`src/rtl/layer_mem_reader.sv`:
```
// Burst reader: streams length words from base_addr out of a 1-cycle memory.
// Optional running byte checksum when RD_CHECKSUM_EN is defined.
module layer_mem_reader #(
  parameter int ADDR_SIZE = 19,
  parameter int DATA_W    = 8
) (
  input  logic                 clk,
  input  logic                 reset_n,
  input  logic                 start,
  input  logic [ADDR_SIZE-1:0] base_addr,
  input  logic [ADDR_SIZE-1:0] length,
  output logic [ADDR_SIZE-1:0] mem_addr,
  output logic                 mem_rd,
  input  logic [DATA_W-1:0]    mem_data,
  output logic [DATA_W-1:0]    out_data,
  output logic                 out_valid,
  input  logic                 out_ready,
  output logic                 busy,
  output logic                 done
`ifdef RD_CHECKSUM_EN
  ,
  output logic [15:0]          checksum
`endif
);

  localparam logic [1:0] IDLE  = 2'd0;
  localparam logic [1:0] FETCH = 2'd1;
  localparam logic [1:0] DONE  = 2'd2;

  logic [1:0]           state;
  logic [ADDR_SIZE-1:0] addr_q;
  logic [ADDR_SIZE-1:0] issued_q;
  logic [ADDR_SIZE-1:0] len_q;
  logic [ADDR_SIZE-1:0] rem_q;
  logic                 inflight_q;
  logic [DATA_W-1:0]    fifo_q [2];
  logic                 wr_ptr;
  logic                 rd_ptr;
  logic [1:0]           count_q;

  logic                 pop;
  logic                 pop_fifo;
  logic                 push;
  logic [1:0]           occ;
  logic                 accept;

  // Head of the stream bypasses the FIFO when only the returning word exists.
  always_comb begin
    out_data = '0;
    if (count_q != 2'd0)
      out_data = fifo_q[rd_ptr];
    else if (inflight_q)
      out_data = mem_data;
  end

  assign out_valid = (count_q != 2'd0) | inflight_q;
  assign pop       = out_valid & out_ready;
  assign pop_fifo  = pop & (count_q != 2'd0);
  assign push      = inflight_q & ~(pop & (count_q == 2'd0));
  assign occ       = count_q + {1'b0, inflight_q};
  assign accept    = (state == IDLE) & start;

  assign mem_rd    = (state == FETCH)
                   & (issued_q != len_q)
                   & ((occ - {1'b0, pop}) < 2'd2);
  assign mem_addr  = addr_q;
  assign busy      = (state != IDLE);
  assign done      = (state == DONE);

  // Burst control: state, address, issue and beat counters.
  always_ff @(posedge clk or negedge reset_n) begin
    if (!reset_n) begin
      state    <= IDLE;
      addr_q   <= '0;
      issued_q <= '0;
      len_q    <= '0;
      rem_q    <= '0;
    end else begin
      unique case (state)
        IDLE: begin
          if (start) begin
            addr_q   <= base_addr;
            issued_q <= '0;
            len_q    <= length;
            rem_q    <= length;
            state    <= (length == '0) ? DONE : FETCH;
          end
        end
        FETCH: begin
          if (mem_rd) begin
            addr_q   <= addr_q + 1'b1;
            issued_q <= issued_q + 1'b1;
          end
          if (pop) begin
            rem_q <= rem_q - 1'b1;
            if (rem_q == ADDR_SIZE'(1))
              state <= DONE;
          end
        end
        DONE:    state <= IDLE;
        default: state <= IDLE;
      endcase
    end
  end

  // Return path: one read in flight plus a 2-entry skid FIFO.
  always_ff @(posedge clk or negedge reset_n) begin
    if (!reset_n) begin
      inflight_q <= 1'b0;
      fifo_q[0]  <= '0;
      fifo_q[1]  <= '0;
      wr_ptr     <= 1'b0;
      rd_ptr     <= 1'b0;
      count_q    <= 2'd0;
    end else begin
      inflight_q <= mem_rd;
      if (push) begin
        fifo_q[wr_ptr] <= mem_data;
        wr_ptr         <= ~wr_ptr;
      end
      if (pop_fifo)
        rd_ptr <= ~rd_ptr;
      count_q <= count_q + {1'b0, push} - {1'b0, pop_fifo};
    end
  end

`ifdef RD_CHECKSUM_EN
  // Running sum of transferred beats, restarted on each accepted start.
  always_ff @(posedge clk or negedge reset_n) begin
    if (!reset_n)
      checksum <= '0;
    else if (accept)
      checksum <= '0;
    else if (pop)
      checksum <= checksum + 16'(out_data);
  end
`else
  logic unused_accept;
  assign unused_accept = accept;
`endif

endmodule

```
`config.mk`:
```
export PLATFORM = asap7
export DESIGN_NAME = layer_mem_reader
export DESIGN_NICKNAME = d
export VERILOG_FILES = /design/src/rtl/layer_mem_reader.sv
export SDC_FILE = /design/constraint.sdc
export NUM_CORES = 1
export LEC_CHECK = 0
export BUFFER_PORTS_ARGS = -buffer_cell BUFx2_ASAP7_75t_R
export CAP_MARGIN = 20
export CORE_MARGIN = 1
export CORE_UTILIZATION = 53
export CORNER = BC
export DETAILED_ROUTE_END_ITERATION = 12
export PLACE_DENSITY = 0.76
export SLEW_MARGIN = 20
export SYNTH_ARGS = -nofsm -noshare
export SYNTH_HDL_FRONTEND = slang
export SYNTH_SLANG_ARGS = --single-unit
export TNS_END_PERCENT = 1
```
`constraint.sdc`:
```
# times in ps, capacitances in fF
create_clock -name clk -period 230 [get_ports clk]
set_input_delay 46 -clock clk [delete_from_list [all_inputs] [get_ports clk]]
set_output_delay 46 -clock clk [all_outputs]
set_load 2 [all_outputs]
```
==> flow_metrics.tcl, run 1 <==
set metrics [dict create \
    drtPass1Iterations 4 \
    clock_latency_ps 52 \
    status "finished with violations" \
    final_nets 898 \
    use_m4 0.0212 \
    fin_crit_ps 271 \
    via_per_inst 7.37 \
    root_buffer "BUFx4" \
    worst_slack_ps -41.0 \
    busiest_layer "M2" \
    ant_nets 0 \
    critPathMaxFanout 2 \
    synth_most_common_cell "DFFASRHQNx1" \
    die_area_um2 220 \
    routed_wl_um 1930 \
    synth.distinct_cells 37 \
    cts_buffers 9 \
    pin_count 81 \
    clk_pin_slew_worst_paths_ps 24 \
    synth-async-reset-ratio 1.00 \
    syn_area_um2 87.2 \
    worstPathRequired_ps 184 \
    first_global_vias 6274 \
    clock_sinks 99 \
    m3_usage 0.213 \
    peakVddDrop_mv 13.2 \
    rsz0062_at_grt "true" \
    cap_violations 0 \
    cts_tree "done" \
    area_growth_pct 21.7 \
    crit_chain "XOR2x2, OR4x1, OR5x1, OAI21x1, INVx3, BUFx3" \
    synthTopCellsByCount "DFFASRHQNx1 (99), AO21x1 (95), INVx1 (63)" \
    place.port_buffers 80 \
    htreeDepth 3 \
    die_w_um 14.8 \
    worstSetupStartpointType "flip-flop" \
    die_y_um 14.8 \
    tns_ps -346 \
    num_antenna_cells 0 \
    drt_iter0_markers 182 \
    hpwl_um 1430 \
    finalHoldViolCount 0 \
    slowest_stage "DFFASRHQNx1" \
    num-fill-cells 830 \
    synth_area_per_cell_um2 0.139 \
    drc_errors 0 \
    via_count 6981 \
    synth.area.top_cells "DFFASRHQNx1 (43%), AO21x1 (9.5%), NOR2x1 (4.6%)" \
    wl_m2_um 675 \
    grt_max_degree 53 \
    relSlewSlack 0.651 \
    yosysSeqAreaShare 0.431 \
    timing.fmax_mhz 3690 \
    rows 47 \
    start_util 0.537 \
    wl_m4_um 212 \
    ys_warn_count 1 \
    synth_seq_cells 99 \
    p_leak_nw 53.0 \
    wire_per_inst_um 2.03 \
    setup_viol 40 \
    use_m2 0.254 \
    crit_start "issued_q[1]" \
    core_um2 162 \
    crit_type "reg -> out" \
    power_density_mw_per_mm2 40600 \
    cp.arrival_ps 225 \
    cts_buffer_depth 2 \
    drive_gt1_frac 0.314 \
    tightest_slew_ps 112 \
    netlist.area_leader.share 0.431 \
    routed-wl-m3_um 974 \
    worstHoldPathType "in -> async" \
    reg2reg_from "issued_q[1]" \
    yosysTopAreaCell "DFFASRHQNx1" \
    finClkSkew_ps 4.73 \
    gp_congestion 0.575 \
    dp.cells 923 \
    overflow 0 \
    max_stage_delay_ps 48 \
    worst_setup_path_end_kind "output pin" \
    grt_pass1_wl_um 3090 \
    violations "setup timing" \
    slew_viol_final 0 \
    grt_util_all_layers 0.106 \
    netlist_instances 627 \
    final_cells 947 \
    fin_crit_sh 1.18 \
    synth_flop_cell "DFFASRHQNx1" \
]
-- where the power goes --
part           internal (W)  total (W)  switching [W]
sequential          0.00103    0.00130       0.000271
clock              0.000134   0.000380       0.000246
combinational       0.00132    0.00263        0.00131
-- flip-flops by register name, indices dropped and copies added, names as in the netlist --
| signal | flops |
|---|---|
| count_q | 2 |
| mem_addr | 19 |
| inflight_q | 1 |
| issued_q | 19 |
| len_q | 19 |
| fifo_q | 16 |
| state | 2 |
| rem_q | 19 |
| rd_ptr | 1 |
| wr_ptr | 1 |
-- routing by layer --
layer / part of all wire / vias up
M1: - / 2545
M2: 0.35 / 3836
M3: 0.51 / 527
M4: 0.11 / 73
M5: 0.033 / 0
M6: 0 / 0
M7: 0 / -
-- kinds of logic (layout without fill, tap and decap cells) --
| group | after synthesis | after routing | synth area share |
|---|---|---|---|
| AOI/OAI and AO/OA | 219 | 219 | 0.267 |
| and+or+nand+nor | 181 | 181 | 0.192 |
| buffers and inverters | 105 | 233 | 0.0699 |
| DFF | 99 | 99 | 0.431 |
| xor gates and xnor gates | 22 | 22 | 0.0405 |
| other | 1 | 99 | 0.000502 |
-- stage by stage --
| stage | area, um2 | utilization | hold WS (ps) | worst slack [ps] | total power, W |
|---|---|---|---|---|---|
| finish | 106 | 0.653 | 3.32 | -41.0 | 0.00431 |
| global route | 106 | 0.653 | 2.23 | -46.0 | 0.00444 |
| CTS | 106 | 0.653 | 3.58 | -40.0 | 0.00429 |
| detailed placement | 103 | 0.634 | 41.3 | -2.19 | 0.00383 |
| global placement | 103 | 0.634 | 40.2 | -0.787 | 0.00378 |
| floorplan | 91.6 | - | 29.1 | -10.9 | 0.00335 |
-- final timing paths --
| kind | end | slack [ps] | cells past startpoint |
|---|---|---|---|
| max in group asynchronous | rem_q[4] | 162 | 2 |
| min in group clk | mem_addr[13] | 5 | 3 |
| hold reg to reg | rem_q[11] | 42 | 1 |
| hold / removal | issued_q[7] | 3 | 1 |
| setup / recovery | mem_rd | -41 | 6 |
| setup reg to reg | mem_addr[4] | -15 | 8 |
-- final cells by class --
class                      count  area (um2)  area share
clock inverter                 6       0.802     0.00756
clock buffer                  10        1.09      0.0103
tie                           99        4.33      0.0408
timing repair buffer         153        13.0       0.122
tap                           94        2.74      0.0258
sequential                    99        37.5       0.354
multi-input combinational    422        43.7       0.412
inverter                      64        2.86      0.0269
-- timing repair --
| action | in CTS | in global routing |
|---|---|---|
| hold endpoints to repair | 0 | 0 |
| pin swaps | 17 | 9 |
| endpoints found under the setup margin | 28 | 46 |
| resized for setup | 17 | 0 |
| hold buffers | 0 | 0 |
| setup buffers | 8 | 0 |
-- placed cells by master (no fill, tap or decap), drive strengths merged, types with 10 or more instances in the layout --
cell type,synthesis,layout
NOR2,46,46
OA21,38,38
OR4,17,17
OR3,20,20
AO21,97,97
AND3,37,37
AOI22,12,12
TIEHI,1,99
INV,64,69
XOR2,19,19
AND2,10,10
NAND2,22,22
AOI21,17,17
DFFASRHQN,99,99
OAI21,17,17
BUF,41,163
-- worst max-delay path: cells and delay by family, from the launching register on --
family,cells,cell delay (ps)
and+or+nand+nor,2,65
DFF,1,48
buffers and inverters,2,22
xor gates and xnor gates,1,22
AOI/OAI and AO/OA,1,16
Note: power is estimated with default switching activity, not from simulation.
==> inputs of run 2 (changes only) <==
--- a/config.mk
+++ b/config.mk
@@ -8,10 +8,10 @@
 export BUFFER_PORTS_ARGS = -buffer_cell BUFx2_ASAP7_75t_R
 export CAP_MARGIN = 20
 export CORE_MARGIN = 1
-export CORE_UTILIZATION = 53
+export CORE_UTILIZATION = 40
 export CORNER = BC
 export DETAILED_ROUTE_END_ITERATION = 12
-export PLACE_DENSITY = 0.76
+export PLACE_DENSITY = 0.6
 export SLEW_MARGIN = 20
 export SYNTH_ARGS = -nofsm -noshare
 export SYNTH_HDL_FRONTEND = slang
==> constraint.sdc (replaced) <==
# times in ps, capacitances in fF
create_clock -name clk -period 230 [get_ports clk]
set_input_delay 23 -clock clk [delete_from_list [all_inputs] [get_ports clk]]
set_output_delay 23 -clock clk [all_outputs]
set_load 2 [all_outputs]
==> flow_metrics.tcl, run 2 (synthesized netlist as in run 1, its figures left out) <==
set metrics [dict create \
    internal-power_w 0.00252 \
    slowest_stage "DFFASRHQNx1" \
    cts_tree "done" \
    power.share.switching 0.423 \
    place.port_buffers 80 \
    drc_errors 0 \
    final_nets 977 \
    gp_congestion 0.574 \
    clock_sinks 99 \
    grt_util_all_layers 0.0871 \
    overflow 0 \
    final_cells 1040 \
    cap_violations 0 \
    critPathMaxFanout 3 \
    fin_crit_sh 1.14 \
    via_per_inst 6.95 \
    core_um2 214 \
    clk_pin_slew_worst_paths_ps 24 \
    htreeDepth 3 \
    first_global_vias 6763 \
    crit_chain "XOR2x2, OR4x1, OR5x1, OAI21x1, INVx3, BUFx6f, BUFx6f" \
    cts_buffer_depth 2 \
    clock_latency_ps 52 \
    via_count 7226 \
    cp.arrival_ps 239 \
    worst_setup_path_end_kind "output pin" \
    critical-path-top-delay-family "simple AND/OR/NAND/NOR gates" \
    violations "setup timing" \
    tightest_slew_ps 139 \
    final_cell_mix "BUFx2 (161), DFFASRHQNx1 (99), TIEHIx1 (99)" \
    worst-path-buf-inv 3 \
    p_seq_frac 0.294 \
    status "finished with violations" \
    start_util 0.407 \
    pin_count 81 \
    finClkSkew_ps 4.63 \
    die_w_um 16.8 \
    power_density_mw_per_mm2 38900 \
    wire_per_inst_um 1.95 \
    place_ws_ps -7.36 \
    num_antenna_cells 0 \
    clockPowerShare 0.084 \
    grt_pass1_wl_um 3220 \
    finalHoldViolCount 0 \
    timing.fmax_mhz 3820 \
    root_buffer "BUFx4" \
    power.switching_w 0.00185 \
    fin_crit_ps 262 \
    rows 54 \
    comb_power_share 0.622 \
    place_area_um2 103 \
    fin_area_um2 112 \
    grt_max_degree 96 \
    die_area_um2 281 \
    dp.cells 935 \
    hpwl_um 1420 \
    crit_top_cell "BUFx6f" \
    routed_wl_um 2020 \
    max_stage_delay_ps 52 \
    worstHoldPathType "in -> reg" \
    drt_iter0_markers 171 \
    peakVddDrop_mv 9.13 \
    crit_type "reg -> out" \
    setup_viol 31 \
    relSlewSlack 0.565 \
    mostFrequentLayoutCell "BUFx2" \
    rsz0062_at_grt "true" \
    worstSetupStartpointType "flip-flop" \
    drive_gt1_frac 0.372 \
    worstPathRequired_ps 207 \
    ant_nets 0 \
    area_growth_pct 28.9 \
    drtPass1Iterations 4 \
    worst_slack_ps -31.5 \
    cts_buffers 9 \
    die_y_um 16.8 \
    p_leak_nw 56.0 \
    slew_viol_final 0 \
]
## run 2: changes by cell type in the layout (fill, tap and decap cells not counted), sizes merged
cell     before  now
BUF         163  242
CKINVDC       1    2
INV          69   68
## run 2: area by class of cell
class                   count  area [um2]
tie cells                  99        4.33
inverters                  64        2.83
repair buffers            232        18.9
well taps                 108        3.15
multi-input cells         422        43.7
clock inverters             6       0.991
clock buffers              10       0.991
flip-flops and latches     99        37.5
fillers                  1119         102
## run 2: timing repair
action	CTS	global route
hold buffers	79	2
setup buffers	5	3
endpoints found under the hold margin	74	6
pin swaps	17	13
gates resized for setup	4	6
setup endpoints to repair	26	40
## run 2: path summary, 6_finish.rpt
path | start | end | slack [ps] | cells after the start
worst max-delay path | issued_q[1] | mem_rd | -32 | 7
worst min-delay path | length[0] | rem_q[0] | 3 | 3
worst max register to register | inflight_q | issued_q[9] | -18 | 10
worst min register to register | rem_q[11] | rem_q[11] | 41 | 1
max in group asynchronous | reset_n | rem_q[18] | 159 | 5
min in group asynchronous | reset_n | issued_q[6] | 12 | 5
## run 2: routing by layer
metal	GRT usage	wire length, um	vias up
M1	-	-	2703
M2	0.198	769	4063
M3	0.183	1040	394
M4	0.0213	160	66
M5	0.0210	50	0
M6	0	0	0
M7	0	0	-
## run 2: power groups by stage
stage                     registers, W  clock network [W]  logic (W)
after floorplan                0.00130                  0    0.00206
after global placement         0.00131                  0    0.00255
after detailed placement       0.00131                  0    0.00258
after CTS                      0.00129           0.000370    0.00267
after global routing           0.00131           0.000388    0.00283
final                          0.00129           0.000366    0.00272
## run 2: tightest hold or removal path, cell delays in order
cell and delay [ps]:
BUFx2 10, BUFx2 14, AO221x1 19
## run 2: through the flow
step	hold slack (ps)	utilization	power, W	setup TNS, ps
3_5_place_dp	25.9	0.483	0.00389	-33.4
3_3_place_gp	26.9	0.483	0.00386	-16.7
2_1_floorplan	6.10	-	0.00335	-178
6_report	2.59	0.525	0.00437	-276
4_1_cts	0.160	0.522	0.00433	-183
5_1_grt	0.138	0.525	0.00452	-415
==> inputs of run 3 (changes only) <==
--- a/config.mk
+++ b/config.mk
@@ -7,11 +7,11 @@
 export LEC_CHECK = 0
 export BUFFER_PORTS_ARGS = -buffer_cell BUFx2_ASAP7_75t_R
 export CAP_MARGIN = 20
-export CORE_MARGIN = 1
+export CORE_MARGIN = 2
 export CORE_UTILIZATION = 40
 export CORNER = BC
+export CTS_CLUSTER_SIZE = 24
 export DETAILED_ROUTE_END_ITERATION = 12
-export PLACE_DENSITY = 0.6
 export SLEW_MARGIN = 20
 export SYNTH_ARGS = -nofsm -noshare
 export SYNTH_HDL_FRONTEND = slang
==> flow_metrics.tcl, run 3 (synthesized netlist as in run 1, its figures left out) <==
set metrics [dict create \
    die_area_um2 352 \
    slew_viol_final 0 \
    fin_crit_ps 258 \
    finClkSkew_ps 3.86 \
    final_nets 975 \
    overflow 0 \
    via_count 7079 \
    power_density_mw_per_mm2 38600 \
    tns_ps -185 \
    rsz0062_at_grt "true" \
    mostFrequentLayoutCell "BUFx2" \
    max_stage_delay_ps 48 \
    p_leak_nw 55.6 \
    critPathCapture "mem_rd" \
    crit_chain "XOR2x2, OR4x1, OR5x1, OAI21x1, INVx3, BUFx6f, BUFx6f" \
    fin_crit_sh 1.12 \
    clock_sinks 99 \
    violations "setup timing" \
    final_cell_mix "BUFx2 (162), DFFASRHQNx1 (99), TIEHIx1 (99)" \
    utilization 0.522 \
    ant_nets 0 \
    drtPass1Iterations 4 \
    r2r_slack_ps -14 \
    grt_pass1_wl_um 3400 \
    cts_buffers 9 \
    pin_count 81 \
    area_growth_pct 28.2 \
    wire_per_inst_um 2.03 \
    grt_util_all_layers 0.0735 \
    relSlewSlack 0.734 \
    die_w_um 18.8 \
    first_global_vias 6662 \
    routed-wl-m3_um 1060 \
    routed_wl_um 2100 \
    start_util 0.407 \
    wl_m4_um 171 \
    tightest_slew_ps 85.0 \
    cts_buffer_depth 2 \
    core_um2 214 \
    crit_top_cell "BUFx6f" \
    crit_start "len_q[13]" \
    worst_setup_path_end_kind "output pin" \
    root_buffer "BUFx4" \
    cts_tree "done" \
    worstPathRequired_ps 207 \
    drive_gt1_frac 0.369 \
    die_y_um 18.8 \
    reg2reg_depth 8 \
    worstHoldPathType "in -> async" \
    hold_ws_ps 0.713 \
    drt_iter0_markers 197 \
    dp.cells 930 \
    clk_pin_slew_worst_paths_ps 23 \
    place.port_buffers 80 \
    reg2reg_from "len_q[13]" \
    final_cells 1037 \
    via_per_inst 6.83 \
    timing.fmax_mhz 3880 \
    worst_slack_ps -27.6 \
    r2r_end "mem_addr[8]" \
    critPathMaxFanout 2 \
    hpwl_um 1530 \
    status "finished with violations" \
    slowest_stage "DFFASRHQNx1" \
    cp.arrival_ps 235 \
    crit_type "reg -> out" \
    drc_errors 0 \
    p_total_w 0.00432 \
    wl_m2_um 796 \
    grt_max_degree 53 \
    gp_congestion 0.560 \
    num_antenna_cells 0 \
    clock_latency_ps 51 \
    cap_violations 0 \
    rows 54 \
    peakVddDrop_mv 9.29 \
    finalHoldViolCount 0 \
    setup_viol 26 \
    htreeDepth 3 \
    highest_layer "M5" \
    worstSetupStartpointType "flip-flop" \
]
==> run 3: how the worst min path moves through the flow <==
stage | depth (start not counted) | start | endpoint
2_1_floorplan | 0 | reset_n | count_q[0]
4_1_cts | 3 | length[10] | len_q[10]
3_5_place_dp | 1 | reset_n | mem_addr[18]
3_3_place_gp | 1 | reset_n | mem_addr[18]
5_1_grt | 3 | reset_n | issued_q[4]
6_report | 3 | reset_n | issued_q[4]
==> run 3: area by class of cell <==
type | count | area [um2]
multi-input combinational | 422 | 43.7
tie | 99 | 4.33
sequential | 99 | 37.5
clock inverter | 4 | 0.612
fill | 1148 | 102
clock buffer | 11 | 1.22
inverter | 64 | 2.83
timing repair buffer | 230 | 18.4
tap | 108 | 3.15
==> run 3: routing by layer <==
metal | track usage | vias to the layer above
M5 | 0.0187 | 0
M1 | - | 2698
M7 | 0 | -
M6 | 0 | 0
M3 | 0.151 | 400
M4 | 0.0189 | 64
M2 | 0.168 | 3917
==> run 3: power breakdown <==
part / switching, W / internal (W) / leakage [nW]
sequential: 0.000277 / 0.00103 / 11.3
clock: 0.000232 / 0.000143 / 1.27
combinational: 0.00131 / 0.00133 / 43.0
total: 0.00182 / 0.00250 / 55.6
==> run 3: metrics by stage <==
stage,worst slack [ps],area [um2]
final,-27.6,112
after CTS,-27.8,112
after global routing,-36.2,112
after floorplan,-9.63,91.6
after global placement,0.343,103
after detailed placement,-0.362,103
==> run 3: repair_timing <==
action                     CTS  global route
hold buffers                80             2
setup buffers               10             0
setup endpoints to repair   14            39
gates cloned                 0             0
hold endpoints to repair    89             2
resized for setup            6             0
pin swaps                   14            14
==> run 3: worst max-delay path: cells and delay by family (launching register included) <==
| kind | cells | cell delay, ps |
|---|---|---|
| buffers and inverters | 3 | 32 |
| and+or+nand+nor | 2 | 63 |
| AOI/OAI and AO/OA | 1 | 16 |
| DFF | 1 | 48 |
| xor gates and xnor gates | 1 | 23 |
